==> config.mk <==
export PLATFORM = asap7
export DESIGN_NAME = am_source_scheduler
export DESIGN_NICKNAME = d
export VERILOG_FILES = /design/src/rtl/am_sched_pkg.sv /design/src/rtl/am_sched_pick.sv /design/src/rtl/am_source_scheduler.sv
export SDC_FILE = /design/constraint.sdc
export NUM_CORES = 1
export LEC_CHECK = 0
export ABC_CLOCK_PERIOD_IN_PS = 230
export BUFFER_PORTS_ARGS = -buffer_cell BUFx4_ASAP7_75t_R
export CAP_MARGIN = 20
export CORE_ASPECT_RATIO = 0.5
export CORE_MARGIN = 1
export CORE_UTILIZATION = 55
export CORNER = BC
export CTS_CLUSTER_SIZE = 14
export DETAILED_ROUTE_END_ITERATION = 8
export PLACE_DENSITY = 0.81
export SLEW_MARGIN = 10
export SYNTH_ARGS = -nofsm -noshare
export SYNTH_HDL_FRONTEND = slang
export SYNTH_HIERARCHICAL = 1
export SYNTH_MINIMUM_KEEP_SIZE = 0
export SYNTH_SLANG_ARGS = --single-unit
==> constraint.sdc <==
# times in ps, capacitances in fF
create_clock -name clk -period 230 [get_ports clk]
set_input_delay 0 -clock clk [delete_from_list [all_inputs] [get_ports clk]]
set_output_delay 0 -clock clk [all_outputs]
set_load 2 [all_outputs]
==> src/rtl/am_sched_pkg.sv <==
// rtl/am_sched_pkg.sv - shared types and widths for the AM source scheduler
package am_sched_pkg;

    localparam int SRC_ID_W = 1;
    localparam int SAMPLE_W = 8;

    typedef enum logic [1:0] {
        ST_IDLE   = 2'd0,
        ST_GRANT  = 2'd1,
        ST_SETTLE = 2'd2
    } sched_state_t;

endpackage

==> src/rtl/am_sched_pick.sv <==
// rtl/am_sched_pick.sv - combinational next-grant selector (round-robin or fixed priority)
module am_sched_pick
    import am_sched_pkg::*;
#(
    parameter int PRIO_MODE = 0
) (
    input  logic                prio_unused_tie,
    input  logic [SRC_ID_W-1:0] last_id,
    input  logic                s0_empty,
    input  logic                s1_empty,
    output logic                pick_valid,
    output logic [SRC_ID_W-1:0] pick_id
);

    logic [1:0]          w_avail;
    logic [SRC_ID_W-1:0] w_other;

    assign w_avail = {~s1_empty, ~s0_empty};
    assign w_other = ~last_id;

    always_comb begin
        pick_valid = |w_avail | (prio_unused_tie & 1'b0);
        pick_id    = '0;
        if (PRIO_MODE != 0) begin
            pick_id = w_avail[0] ? SRC_ID_W'(0) : SRC_ID_W'(1);
        end else begin
            // Prefer the source that did not hold the last grant.
            pick_id = w_avail[w_other] ? w_other : last_id;
        end
    end

endmodule

==> src/rtl/am_source_scheduler.sv <==
// rtl/am_source_scheduler.sv - bursts one of two sample FIFOs into the AM modulator with settle gaps
module am_source_scheduler
    import am_sched_pkg::*;
#(
    parameter int BURST_LEN     = 16,
    parameter int SETTLE_CYCLES = 2,
    parameter int STARVE_CYCLES = 64,
    parameter int PRIO_MODE     = 0
) (
    input  logic                clk,
    input  logic                rst,
    input  logic                enable,
    input  logic [SAMPLE_W-1:0] s0_sample,
    input  logic                s0_empty,
    output logic                s0_read,
    input  logic [SAMPLE_W-1:0] s1_sample,
    input  logic                s1_empty,
    output logic                s1_read,
    output logic [SAMPLE_W-1:0] m_sample,
    output logic                m_empty,
    input  logic                m_read,
    output logic                grant_valid,
    output logic [SRC_ID_W-1:0] grant_id,
    output logic                burst_done,
    output logic                starve_evt
);

    localparam int BCW = $clog2(BURST_LEN + 1);
    localparam int SCW = $clog2(SETTLE_CYCLES + 1);
    localparam int VCW = $clog2(STARVE_CYCLES + 1);

    sched_state_t        r_state;
    logic                r_grant_valid;
    logic [SRC_ID_W-1:0] r_grant_id;
    logic [SRC_ID_W-1:0] r_last_id;
    logic                r_burst_done;
    logic                r_starve_evt;
    logic [BCW-1:0]      r_burst_cnt;
    logic [SCW-1:0]      r_settle_cnt;
    logic [VCW-1:0]      r_starve_cnt;

    logic                w_in_grant;
    logic                w_gnt_empty;
    logic                w_oth_empty;
    logic                w_fwd;
    logic                w_starving;
    logic [SRC_ID_W-1:0] w_pick_last;
    logic                w_pick_valid;
    logic [SRC_ID_W-1:0] w_pick_id;

    assign w_in_grant  = (r_state == ST_GRANT);
    assign w_gnt_empty = r_grant_id[0] ? s1_empty : s0_empty;
    assign w_oth_empty = r_grant_id[0] ? s0_empty : s1_empty;
    assign w_fwd       = w_in_grant & m_read & ~w_gnt_empty;
    assign w_starving  = w_in_grant & w_gnt_empty & ~w_oth_empty;

    // The last SETTLE cycle picks as if last_id were already updated.
    assign w_pick_last = (r_state == ST_SETTLE) ? r_grant_id : r_last_id;

    assign s0_read     = w_fwd & ~r_grant_id[0];
    assign s1_read     = w_fwd &  r_grant_id[0];
    assign m_sample    = r_grant_id[0] ? s1_sample : s0_sample;
    assign m_empty     = ~w_in_grant | w_gnt_empty;
    assign grant_valid = r_grant_valid;
    assign grant_id    = r_grant_id;
    assign burst_done  = r_burst_done;
    assign starve_evt  = r_starve_evt;

    am_sched_pick #(
        .PRIO_MODE(PRIO_MODE)
    ) u_pick (
        .prio_unused_tie(1'b0),
        .last_id        (w_pick_last),
        .s0_empty       (s0_empty),
        .s1_empty       (s1_empty),
        .pick_valid     (w_pick_valid),
        .pick_id        (w_pick_id)
    );

    always_ff @(posedge clk) begin
        if (rst) begin
            r_state       <= ST_IDLE;
            r_grant_valid <= 1'b0;
            r_grant_id    <= '0;
            r_last_id     <= SRC_ID_W'(1);
            r_burst_done  <= 1'b0;
            r_starve_evt  <= 1'b0;
            r_burst_cnt   <= '0;
            r_settle_cnt  <= '0;
            r_starve_cnt  <= '0;
        end else begin
            r_burst_done <= 1'b0;
            r_starve_evt <= 1'b0;
            case (r_state)
                ST_IDLE: begin
                    if (enable && w_pick_valid) begin
                        r_state       <= ST_GRANT;
                        r_grant_valid <= 1'b1;
                        r_grant_id    <= w_pick_id;
                        r_burst_cnt   <= '0;
                        r_starve_cnt  <= '0;
                    end
                end
                ST_GRANT: begin
                    // Burst completion outranks starvation and disable.
                    if (w_fwd && r_burst_cnt == BCW'(BURST_LEN - 1)) begin
                        r_burst_cnt  <= r_burst_cnt + 1'b1;
                        r_burst_done <= 1'b1;
                        r_state      <= ST_SETTLE;
                        r_settle_cnt <= '0;
                    end else if (w_starving && r_starve_cnt == VCW'(STARVE_CYCLES - 1)) begin
                        r_starve_cnt <= r_starve_cnt + 1'b1;
                        r_starve_evt <= 1'b1;
                        r_state      <= ST_SETTLE;
                        r_settle_cnt <= '0;
                    end else begin
                        if (w_fwd) begin
                            r_burst_cnt <= r_burst_cnt + 1'b1;
                        end
                        r_starve_cnt <= w_starving ? r_starve_cnt + 1'b1 : '0;
                        if (!enable) begin
                            r_state      <= ST_SETTLE;
                            r_settle_cnt <= '0;
                        end
                    end
                end
                ST_SETTLE: begin
                    if (r_settle_cnt == SCW'(SETTLE_CYCLES - 1)) begin
                        r_last_id <= r_grant_id;
                        if (enable && w_pick_valid) begin
                            r_state      <= ST_GRANT;
                            r_grant_id   <= w_pick_id;
                            r_burst_cnt  <= '0;
                            r_starve_cnt <= '0;
                        end else begin
                            r_state       <= ST_IDLE;
                            r_grant_valid <= 1'b0;
                        end
                    end else begin
                        r_settle_cnt <= r_settle_cnt + 1'b1;
                    end
                end
                default: r_state <= ST_IDLE;
            endcase
        end
    end

endmodule

Word-level counts from Yosys, hierarchy flattened:

Cells that the tools add are included.

* register bits after elaboration: 21
* bits of input ports: 22
* output and inout bits: 15
* logic and storage cells: 97

* $add $sub $neg: 3
* $lt $le $gt $ge: 1
* equal/unequal tests: 13
* multiplexer cells: 40
* bitwise logic cells: 14
* reductions and logical operators: 17

Operators by type and width (number)
* 2-to-1 mux 7 bit: 5
* 2-to-1 mux 5 bit: 5
* case mux 7 bit (3 select lines): 1
* 2-to-1 mux 2 bit: 9
* case mux 5 bit (3 select lines): 1
* 2-to-1 mux 1 bit: 14
* AND reduction 3 bit: 3
* 2-to-1 mux 8 bit: 1
* inequality test 2 bit, second input constant: 4
* AND reduction 4 bit: 2
* adder 7 x 1 -> 7 bit, second input constant: 1
* == test 7 x 6 -> 1 bit, second input constant: 1
* inverter 1 bit: 7
* bitwise AND 1 bit: 6
* case mux 2 bit (3 select lines): 1
* adder 5 x 1 -> 5 bit, second input constant: 1
* == test 5 x 4 -> 1 bit, second input constant: 1
* == test 2 x 1 -> 1 bit, second input constant: 2
* inequality test 4 x 2 -> 1 bit, second input constant: 1
* case mux 1 bit (2 select lines): 2
* case mux 2 bit (2 select lines): 1
* AND reduction 2 bit: 2
* nonzero test 2 bit: 2
* OR reduction 2 bit: 2
* 11 further kinds: 13

Depth between registers and ports, before layout:

Gate-level depths: netlist of the first run.

* depth after elaboration: 9
* gate-level depth with buffers: 8
* mapped depth without buffers: 7

Cells and area by module:

The synthesis of the first run kept the hierarchy.

Modules (own cells, without submodules)
* am_source_scheduler: instances 1, cells an instance 176, area an instance 21.462 um2, seq. area each 6.124 um2
* am_sched_pick: instances 1, cells an instance 3, area an instance 0.277 um2, seq. area each 0.000 um2

Worst setup path before layout of the first run:

No wires, ideal clock.

* kind: register -> register
* start: reg r_state[1]
* end: reg r_starve_cnt[5]
* library setup time: 10.1 ps
* arrival time: 169.9 ps
* data required time: 219.9 ps
* slack: 50.0 ps
* stages on the path, launching flop included: 8
* path buffers: 2
* period minus slack after synthesis: 180.0 ps
* cell sequence: DFFHQNx1 > BUFx6f > INVx6 > OA31x2 > OR2x2 > BUFx6f > OR3x1 > OA211x2

* longest elaborated chain between the ends: 7
* elaborated cells between the ends (all ways): 17
* those cells by class: 4 x eq/ne; 4 x mux; 4 x bitwise; 5 x reduce/logical

Ends and longest elaborated chain
* from (decl): RTL line am_source_scheduler.sv:32 `sched_state_t r_state;`
* from (signal assigned): RTL line am_source_scheduler.sv:82 `r_state <= ST_IDLE;`
* from (signal assigned): RTL line am_source_scheduler.sv:97 `r_state <= ST_GRANT;`
* from (signal assigned): RTL line am_source_scheduler.sv:109 `r_state <= ST_SETTLE;`
* == test 2 x 1 -> 1 bit: RTL line am_source_scheduler.sv:51, am_source_scheduler.sv:94
* bitwise AND 1 bit (2 in a row): RTL line am_source_scheduler.sv:55 `assign w_starving = w_in_grant & w_gnt_empty & ~w_oth_empty;`
* 2-to-1 mux 7 bit / logical AND 1 bit (equally long branches): RTL line am_source_scheduler.sv:120, am_source_scheduler.sv:111
* 2-to-1 mux 7 bit: RTL line am_source_scheduler.sv:111 `end else if (w_starving && r_starve_cnt == VCW'(STARVE_CYCLES - 1)) begin`
* 2-to-1 mux 7 bit: RTL line am_source_scheduler.sv:106 `if (w_fwd && r_burst_cnt == BCW'(BURST_LEN - 1)) begin`
* case mux 7 bit (3 select lines): RTL line am_source_scheduler.sv:94 `case (r_state)`
* to (signal assigned): RTL line am_source_scheduler.sv:112 `r_starve_cnt <= r_starve_cnt + 1'b1;`
* to (signal assigned): RTL line am_source_scheduler.sv:120 `r_starve_cnt <= w_starving ? r_starve_cnt + 1'b1 : '0;`
* to (decl): RTL line am_source_scheduler.sv:40 `logic [VCW-1:0] r_starve_cnt;`

Parallel ways exist; a longest one is shown, timed or not. The select of a mux whose other input is x is not followed.
A chain may end at the register's enable or synchronous reset.

Worst setup path in the final report of the first run:

* start: reg r_state[1]
* end: reg r_burst_cnt[2]

* longest elaborated chain between the ends: 6
* elaborated cells between the ends (all ways): 16
* those cells by class: 5 x eq/ne; 2 x mux; 4 x bitwise; 5 x reduce/logical

Ends and longest elaborated chain
* == test 2 x 1 -> 1 bit: RTL line am_source_scheduler.sv:51, am_source_scheduler.sv:94
* bitwise AND 1 bit, on equally long branches (2 in a row): RTL line am_source_scheduler.sv:54, am_source_scheduler.sv:55
* logical AND 1 bit, on equally long branches: RTL line am_source_scheduler.sv:106, am_source_scheduler.sv:111
* inequality test 3 bit (no source line), or another cell as far along
* AND reduction 4 bit (no source line) / case mux 5 bit (3 select lines) (equally long branches)
* to (signal assigned): RTL line am_source_scheduler.sv:107 `r_burst_cnt <= r_burst_cnt + 1'b1;`
* to (signal assigned): RTL line am_source_scheduler.sv:118 `r_burst_cnt <= r_burst_cnt + 1'b1;`
* to (decl): RTL line am_source_scheduler.sv:38 `logic [BCW-1:0] r_burst_cnt;`

Parallel ways exist; a longest one is shown, timed or not.

==> summary.md, run 1 <==
| Metric | Value |
|---|---|
| Status | `finished, final reports clean` |
| Fin crit share | `86.83%` |
| Iter 0 DRT Violations | `28` |
| Worst-path maximum fanout | `10` |
| DRT antenna net count | `0` |
| Min-delay worst type | `primary input to flop` |
| Yosys cell types | `32` |
| PwrDens | `12620 nW/µm²` |
| Mapped Cells | `179` |
| Clock skew | `2.621 ps` |
| CTS H-Tree Depth | `1` |
| CTS tree | `done` |
| Top Ports | `37` |
| Dpl cell area | `25.69 µm²` |
| WL final | `416 µm` |
| Grt ovf | `0` |
| Pleak | `17.18 nW` |
| Fin. Hold Viols | `0` |
| Worst VDD drop | `3779 µV` |
| Vias/cell | `7.157` |
| DIE AREA | `70.20 µm²` |
| Drt first pass iters | `3` |
| RSZ-0062 raised after global routing | `false` |
| Vias | `1775` |
| Fin crit period | `199.7 ps` |
| Share of cells above drive strength 1 | `44.91%` |
| Gr usage total | `7.435%` |
| M3 routed WL | `181 µm` |
| Crit path kind | `flop to flop` |
| Nets | `239` |
| Worst EP required | `255 ps` |
| Core area | `38.26 µm²` |
| TNS Setup | `0 ps` |
| Hold-fix buffers at CTS | `4` |
| Slew margin rel. | `76.48%` |
| Clock sinks | `21` |
| Crit start category | `flop` |
| Seq/Total Area, Yosys | `28.17%` |
| IO buf count | `36` |
| Largest net degree at the start of global routing | `16` |
| Max-Cap Viols | `0` |
| Worst-Margin Slew | `75.26 ps` |
| Worst-skew pair later-pin latency | `35 ps` |
| Critical path endpoint category | `flop` |
| Total CTS buffers | `3` |
| Wire length on M4 | `55 µm` |
| Post-CTS setup buffer count | `0` |
| End-of-flow core utilization | `69.09%` |
| Fmax | `5007 MHz` |
| First-pass GRT wire length | `682 µm` |
| Clock-pin slew on the worst setup and hold paths | `28 ps` |
| Die Wd | `10.89 µm` |
| Pins Over Slew Limit | `0` |
| Wirelength per Cell | `1.677 µm` |
| Vias in the first global route | `1607` |
| Residual DRC | `0` |
| Clock tree buffer depth | `2` |
| Final setup viols | `0` |
| Arrival @ worst endpoint | `225 ps` |
| Post-synthesis cell area | `21.74 µm²` |
| Ant diodes | `0` |
| Yosys Warn Count | `33` |
| Initial Util | `56.82%` |
| Post-CTS resize count | `0` |
| Synth Area per Inst | `0.1214 µm²` |
| Placement Rows | `16` |
| Clk Tree Root Cell | `BUFx2` |
| Post-detail-place hpwl | `332.8 µm` |
| Fin area | `26.43 µm²` |
| Gpl congestion | `0.5607` |
| Area Overhead vs Synth | `21.59%` |
| Synth Register Bits | `21` |
| Die H | `6.446 µm` |
| M2 wire length | `162 µm` |
==> routing by layer <==
layer	global-route usage, %	part of all wire (%)	up-vias
M1	-	-	699
M2	15.90	39	924
M3	13.96	44	129
M4	4.005	13	23
M5	2.488	3.8	0
M6	0	0	0
M7	0	0	-
==> worst paths after layout <==
kind	depth (start not counted)	slack, ps	start	endpoint
max	5	30	r_state[1]	r_burst_cnt[2]
min	5	4	s0_empty	r_state[0]
max reg2reg	5	30	r_state[1]	r_burst_cnt[2]
min reg2reg	1	43	r_burst_cnt[2]	r_burst_cnt[2]
==> state kept, by name (all words and copies together), names as in the netlist <==
signal,flops
r_settle_cnt,2
starve_evt,1
grant_valid,1
grant_id,1
r_starve_cnt,7
r_burst_cnt,5
burst_done,1
r_last_id,1
r_state,2
==> layout by cell type (no fill, tap or decap) <==
master / count
BUFx4: 36
INVx1: 23
DFFHQNx1: 21
AO21x1: 15
NAND2x1: 14
AND2x2: 12
AND3x1: 11
OR3x1: 11
OA21x2: 10
OA211x2: 10
OA31x2: 7
BUFx2: 7
NOR2x1: 5
OR2x2: 4
AOI21x1: 3
OR4x1: 3
AO221x1: 3
NOR3x1: 3
BUFx3: 3
AO211x2: 2
AND5x1: 2
AND4x1: 2
INVx4: 1
INVx6: 1
OAI21x1: 1
NOR3x2: 1
AND3x2: 1
AOI211x1: 1
AOI221x1: 1
BUFx12: 1
AO21x2: 1
==> cell usage after synthesis, drive strengths merged <==
library cell,count,share of area (%)
AND4,2,0.94
TIELO,1,0.20
AO211,2,2.1
OR3,11,4.4
NOR3,4,3.6
OA211,10,5.4
INV,25,5.6
AND5,2,1.1
AO221,3,2.0
DFFHQN,21,28
NAND2,14,5.6
AO21,16,6.5
NOR2,5,2.0
OA21,10,4.7
AND2,12,4.8
OR4,3,1.4
OR2,4,1.6
AND3,12,4.9
OAI21,1,0.54
BUF,9,4.0
AOI21,3,1.6
OA31,7,7.0
AOI221,1,0.94
AOI211,1,0.80
==> layout make-up <==
| class | count | area (µm²) |
|---|---|---|
| multi-input cells | 123 | 13.49 |
| repair buffers | 43 | 4.228 |
| fillers | 201 | 11.82 |
| well taps | 32 | 0.9331 |
| clock buffers | 4 | 0.4520 |
| inverters | 25 | 1.210 |
| flip-flops and latches | 21 | 6.124 |
==> critical path, cell delays in order, from the launching register on <==
cell and delay [ps]:
DFFHQNx1 72, INVx6 12, OR3x1 34, OA21x2 30, OR4x1 29, AOI221x1 11
==> report_power, final <==
part	switching (mW)	internal (mW)	leakage, nW
Combinational	0.0432	0.0513	13.4
Clock	0.0450	0.0473	0.359
Sequential	0.00580	0.141	3.41
==> cell families after synthesis <==
group                  after synthesis  share of synthesized area, %
buffers and inverters               34                         9.591
flip-flops                          21                         28.17
AO/OA/AOI/OAI                       54                         31.66
other                                1                        0.2012
AND/OR/NAND/NOR                     69                         30.38
==> per-stage QoR <==
stage	cells	total power [mW]	hold slack, ps	setup WS [ps]
3_5_place_dp	240	0.2451	16.79	29.49
4_1_cts	248	0.3343	4.467	33.46
5_1_grt	248	0.3423	5.208	25.39
6_report	248	0.3335	4.165	30.29
3_3_place_gp	240	0.2445	16.51	31.02
2_1_floorplan	178	0.2165	12.70	50.04
No activity file was read; power rests on OpenSTA's default activity.
==> run 2, diff against run 1 <==
--- a/config.mk
+++ b/config.mk
@@ -5,16 +5,16 @@
 export SDC_FILE = /design/constraint.sdc
 export NUM_CORES = 1
 export LEC_CHECK = 0
-export ABC_CLOCK_PERIOD_IN_PS = 230
+export ABC_CLOCK_PERIOD_IN_PS = 240
 export BUFFER_PORTS_ARGS = -buffer_cell BUFx4_ASAP7_75t_R
 export CAP_MARGIN = 20
 export CORE_ASPECT_RATIO = 0.5
 export CORE_MARGIN = 1
-export CORE_UTILIZATION = 55
+export CORE_UTILIZATION = 59
 export CORNER = BC
 export CTS_CLUSTER_SIZE = 14
 export DETAILED_ROUTE_END_ITERATION = 8
-export PLACE_DENSITY = 0.81
+export PLACE_DENSITY = 0.86
 export SLEW_MARGIN = 10
 export SYNTH_ARGS = -nofsm -noshare
 export SYNTH_HDL_FRONTEND = slang
==> constraint.sdc (replaced) <==
# times in ps, capacitances in fF
create_clock -name clk -period 240 [get_ports clk]
set_input_delay 0 -clock clk [delete_from_list [all_inputs] [get_ports clk]]
set_output_delay 0 -clock clk [all_outputs]
set_load 2 [all_outputs]
==> summary.md, run 2 (synthesis gave the netlist of run 1 again) <==
| Metric | Value |
|---|---|
| Critical path endpoint category | `flop` |
| Clock tree buffer depth | `2 (unchanged)` |
| Gpl congestion | `0.5649 (+0.75%)` |
| Iter 0 DRT Violations | `67 (+140%)` |
| M2 wire length | `161 µm (-0.62%)` |
| Nets | `238 (-0.42%)` |
| Levels on crit path | `5 (unchanged)` |
| Fin crit period | `202.7 ps (+3.033 ps)` |
| Area Overhead vs Synth | `20.92%` |
| CTS H-Tree Depth | `1 (unchanged)` |
| Top Ports | `37 (unchanged)` |
| Final setup margin | `37.26 ps (+6.967 ps)` |
| Max-Cap Viols | `0 (unchanged)` |
| Gr usage total | `8.209% (+0.77 points)` |
| Vias in the first global route | `1642 (+2.2%)` |
| Final setup viols | `0 (unchanged)` |
| Post-CTS setup buffer count | `0 (unchanged)` |
| IO buf count | `36 (unchanged)` |
| Clk Tree Root Cell | `BUFx2` |
| Status | `finished, final reports clean` |
| Filler cells | `197 (-2.0%)` |
| Crit path kind | `flop to flop` |
| Post-layout power | `0.3212 mW (-3.7%)` |
| Vias/cell | `7.139 (-0.26%)` |
| Pins Over Slew Limit | `0 (unchanged)` |
| Vias | `1749 (-1.5%)` |
| Grt ovf | `0 (unchanged)` |
| Crit start category | `flop` |
| Placement Rows | `15 (-1)` |
| CP cell instances | `INVx6 > OR3x1 > OA21x2 > OR4x1 > AOI221x1` |
| Worst EP required | `265 ps (+10 ps)` |
| DRT antenna net count | `0 (unchanged)` |
| WP buf/inv | `1 (unchanged)` |
| Total CTS buffers | `3 (unchanged)` |
| Highest metal used | `M5` |
| PwrDens | `12220 nW/µm² (-3.2%)` |
| Post-detail-place hpwl | `332.4 µm (-0.12%)` |
| Fin. Hold Viols | `0 (unchanged)` |
| Top reg by flops | `r_starve_cnt` |
| Share of cells above drive strength 1 | `44.65% (-0.26 points)` |
| Core area | `34.55 µm² (-9.7%)` |
| Arrival @ worst endpoint | `228 ps (+3 ps)` |
| Wire length on M4 | `63 µm (+15%)` |
| Pre-CTS WS | `39.05 ps (+9.564 ps)` |
| M3 routed WL | `187 µm (+3.3%)` |
| Worst r2r path cells | `5 (unchanged)` |
| WL final | `429 µm (+3.1%)` |
| Hold depth | `5 (unchanged)` |
| Drt first pass iters | `3 (unchanged)` |
| Min-delay worst type | `primary input to flop` |
| Clock skew | `3.184 ps (+0.5625 ps)` |
| Worst path top cell family by delay | `flip-flops` |
| Fmax | `4932 MHz (-1.5%)` |
| Ant diodes | `0 (unchanged)` |
| Commonest non-fill, non-tap cell in the layout | `BUFx4` |
| Worst-skew pair later-pin latency | `36 ps (about the same)` |
| CP peak stage delay | `73 ps (+2 ps)` |
| Clock sinks | `21 (unchanged)` |
| CTS tree | `done` |
| Largest net degree at the start of global routing | `16 (unchanged)` |
| Max reg flops | `7 (unchanged)` |
| End-of-flow core utilization | `76.08% (+7.0 points)` |
| First-pass GRT wire length | `718 µm (+5.3%)` |
| Top flop regs | `r_starve_cnt x7, r_burst_cnt x5` |
| Residual DRC | `0 (unchanged)` |
| Most frequent cells in the layout | `36 x BUFx4, 23 x INVx1, 21 x DFFHQNx1, 15 x AO21x1, 14 x NAND2x1` |
| Worst-path maximum fanout | `10 (unchanged)` |
| DIE AREA | `66.59 µm² (-5.1%)` |
| Worst-Margin Slew | `77.26 ps (+1.997 ps)` |
| Clock-pin slew on the worst setup and hold paths | `29 ps (about the same)` |
| TNS Setup | `0 ps (unchanged)` |
| Worst VDD drop | `4946 µV (+31%)` |
| Initial Util | `62.91% (+6.1 points)` |
| Fin crit share | `84.47% (-2.4 points)` |
| Wirelength per Cell | `1.751 µm (+4.4%)` |
| RSZ-0062 raised after global routing | `false` |
| Pleak | `17.03 nW (-0.88%)` |
| Die H | `6.292 µm (-2.4%)` |
| Die Wd | `10.58 µm (-2.8%)` |
| Slew margin rel. | `75.86% (-0.62 points)` |
| Slowest stage cell, crit path | `DFFHQNx1` |
[run 2: changes by cell type in the layout (fill, tap and decap cells not counted), sizes merged]
cell,delta
BUF,-1
[run 2: tightest hold or removal path: stages]
cell and delay [ps]:
BUFx4 17, NAND2x1 7, AND3x1 12, INVx1 9, AOI21x1 8
[run 2: metal layers]
layer | GRT usage, % | vias to the layer above
M1 | - | 697
M2 | 18.25 | 901
M3 | 14.62 | 124
M4 | 4.817 | 27
M5 | 2.668 | 0
M6 | 0 | 0
M7 | 0 | -
[run 2: worst paths after layout]
kind	slack, ps	from	end
min	3	s0_empty	r_state[0]
min reg2reg	45	r_burst_cnt[2]	r_burst_cnt[2]
max	37	r_state[1]	r_burst_cnt[2]
max reg2reg	37	r_state[1]	r_burst_cnt[2]
[run 2: stage by stage]
stage	std cells	instance area (µm²)	hold WS, ps
after CTS	245	26.29	3.048
after floorplan	178	21.70	12.70
final	245	26.29	3.185
after global routing	245	26.29	4.553
after global placement	237	25.54	16.39
after detailed placement	237	25.54	16.85
[run 2: timing repair]
item	CTS	global route
hold buffers	4	0
gates resized for setup	0	0
endpoints found under the hold margin	6	0
[run 2: cell type report]
class | instances | area (µm²) | share of cell area (%)
clock buffers | 4 | 0.4520 | 1.719
inverters | 25 | 1.210 | 4.603
multi-input cells | 123 | 13.49 | 51.30
flip-flops and latches | 21 | 6.124 | 23.29
well taps | 30 | 0.8748 | 3.328
repair buffers | 42 | 4.141 | 15.75
[run 2: report_power, final]
group	leakage, nW	switching (mW)	internal (mW)	total, mW
logic	13.3	0.0414	0.0491	0.0905
clock network	0.359	0.0444	0.0454	0.0898
registers	3.41	0.00594	0.135	0.141
total	17.0	0.0918	0.229	0.321
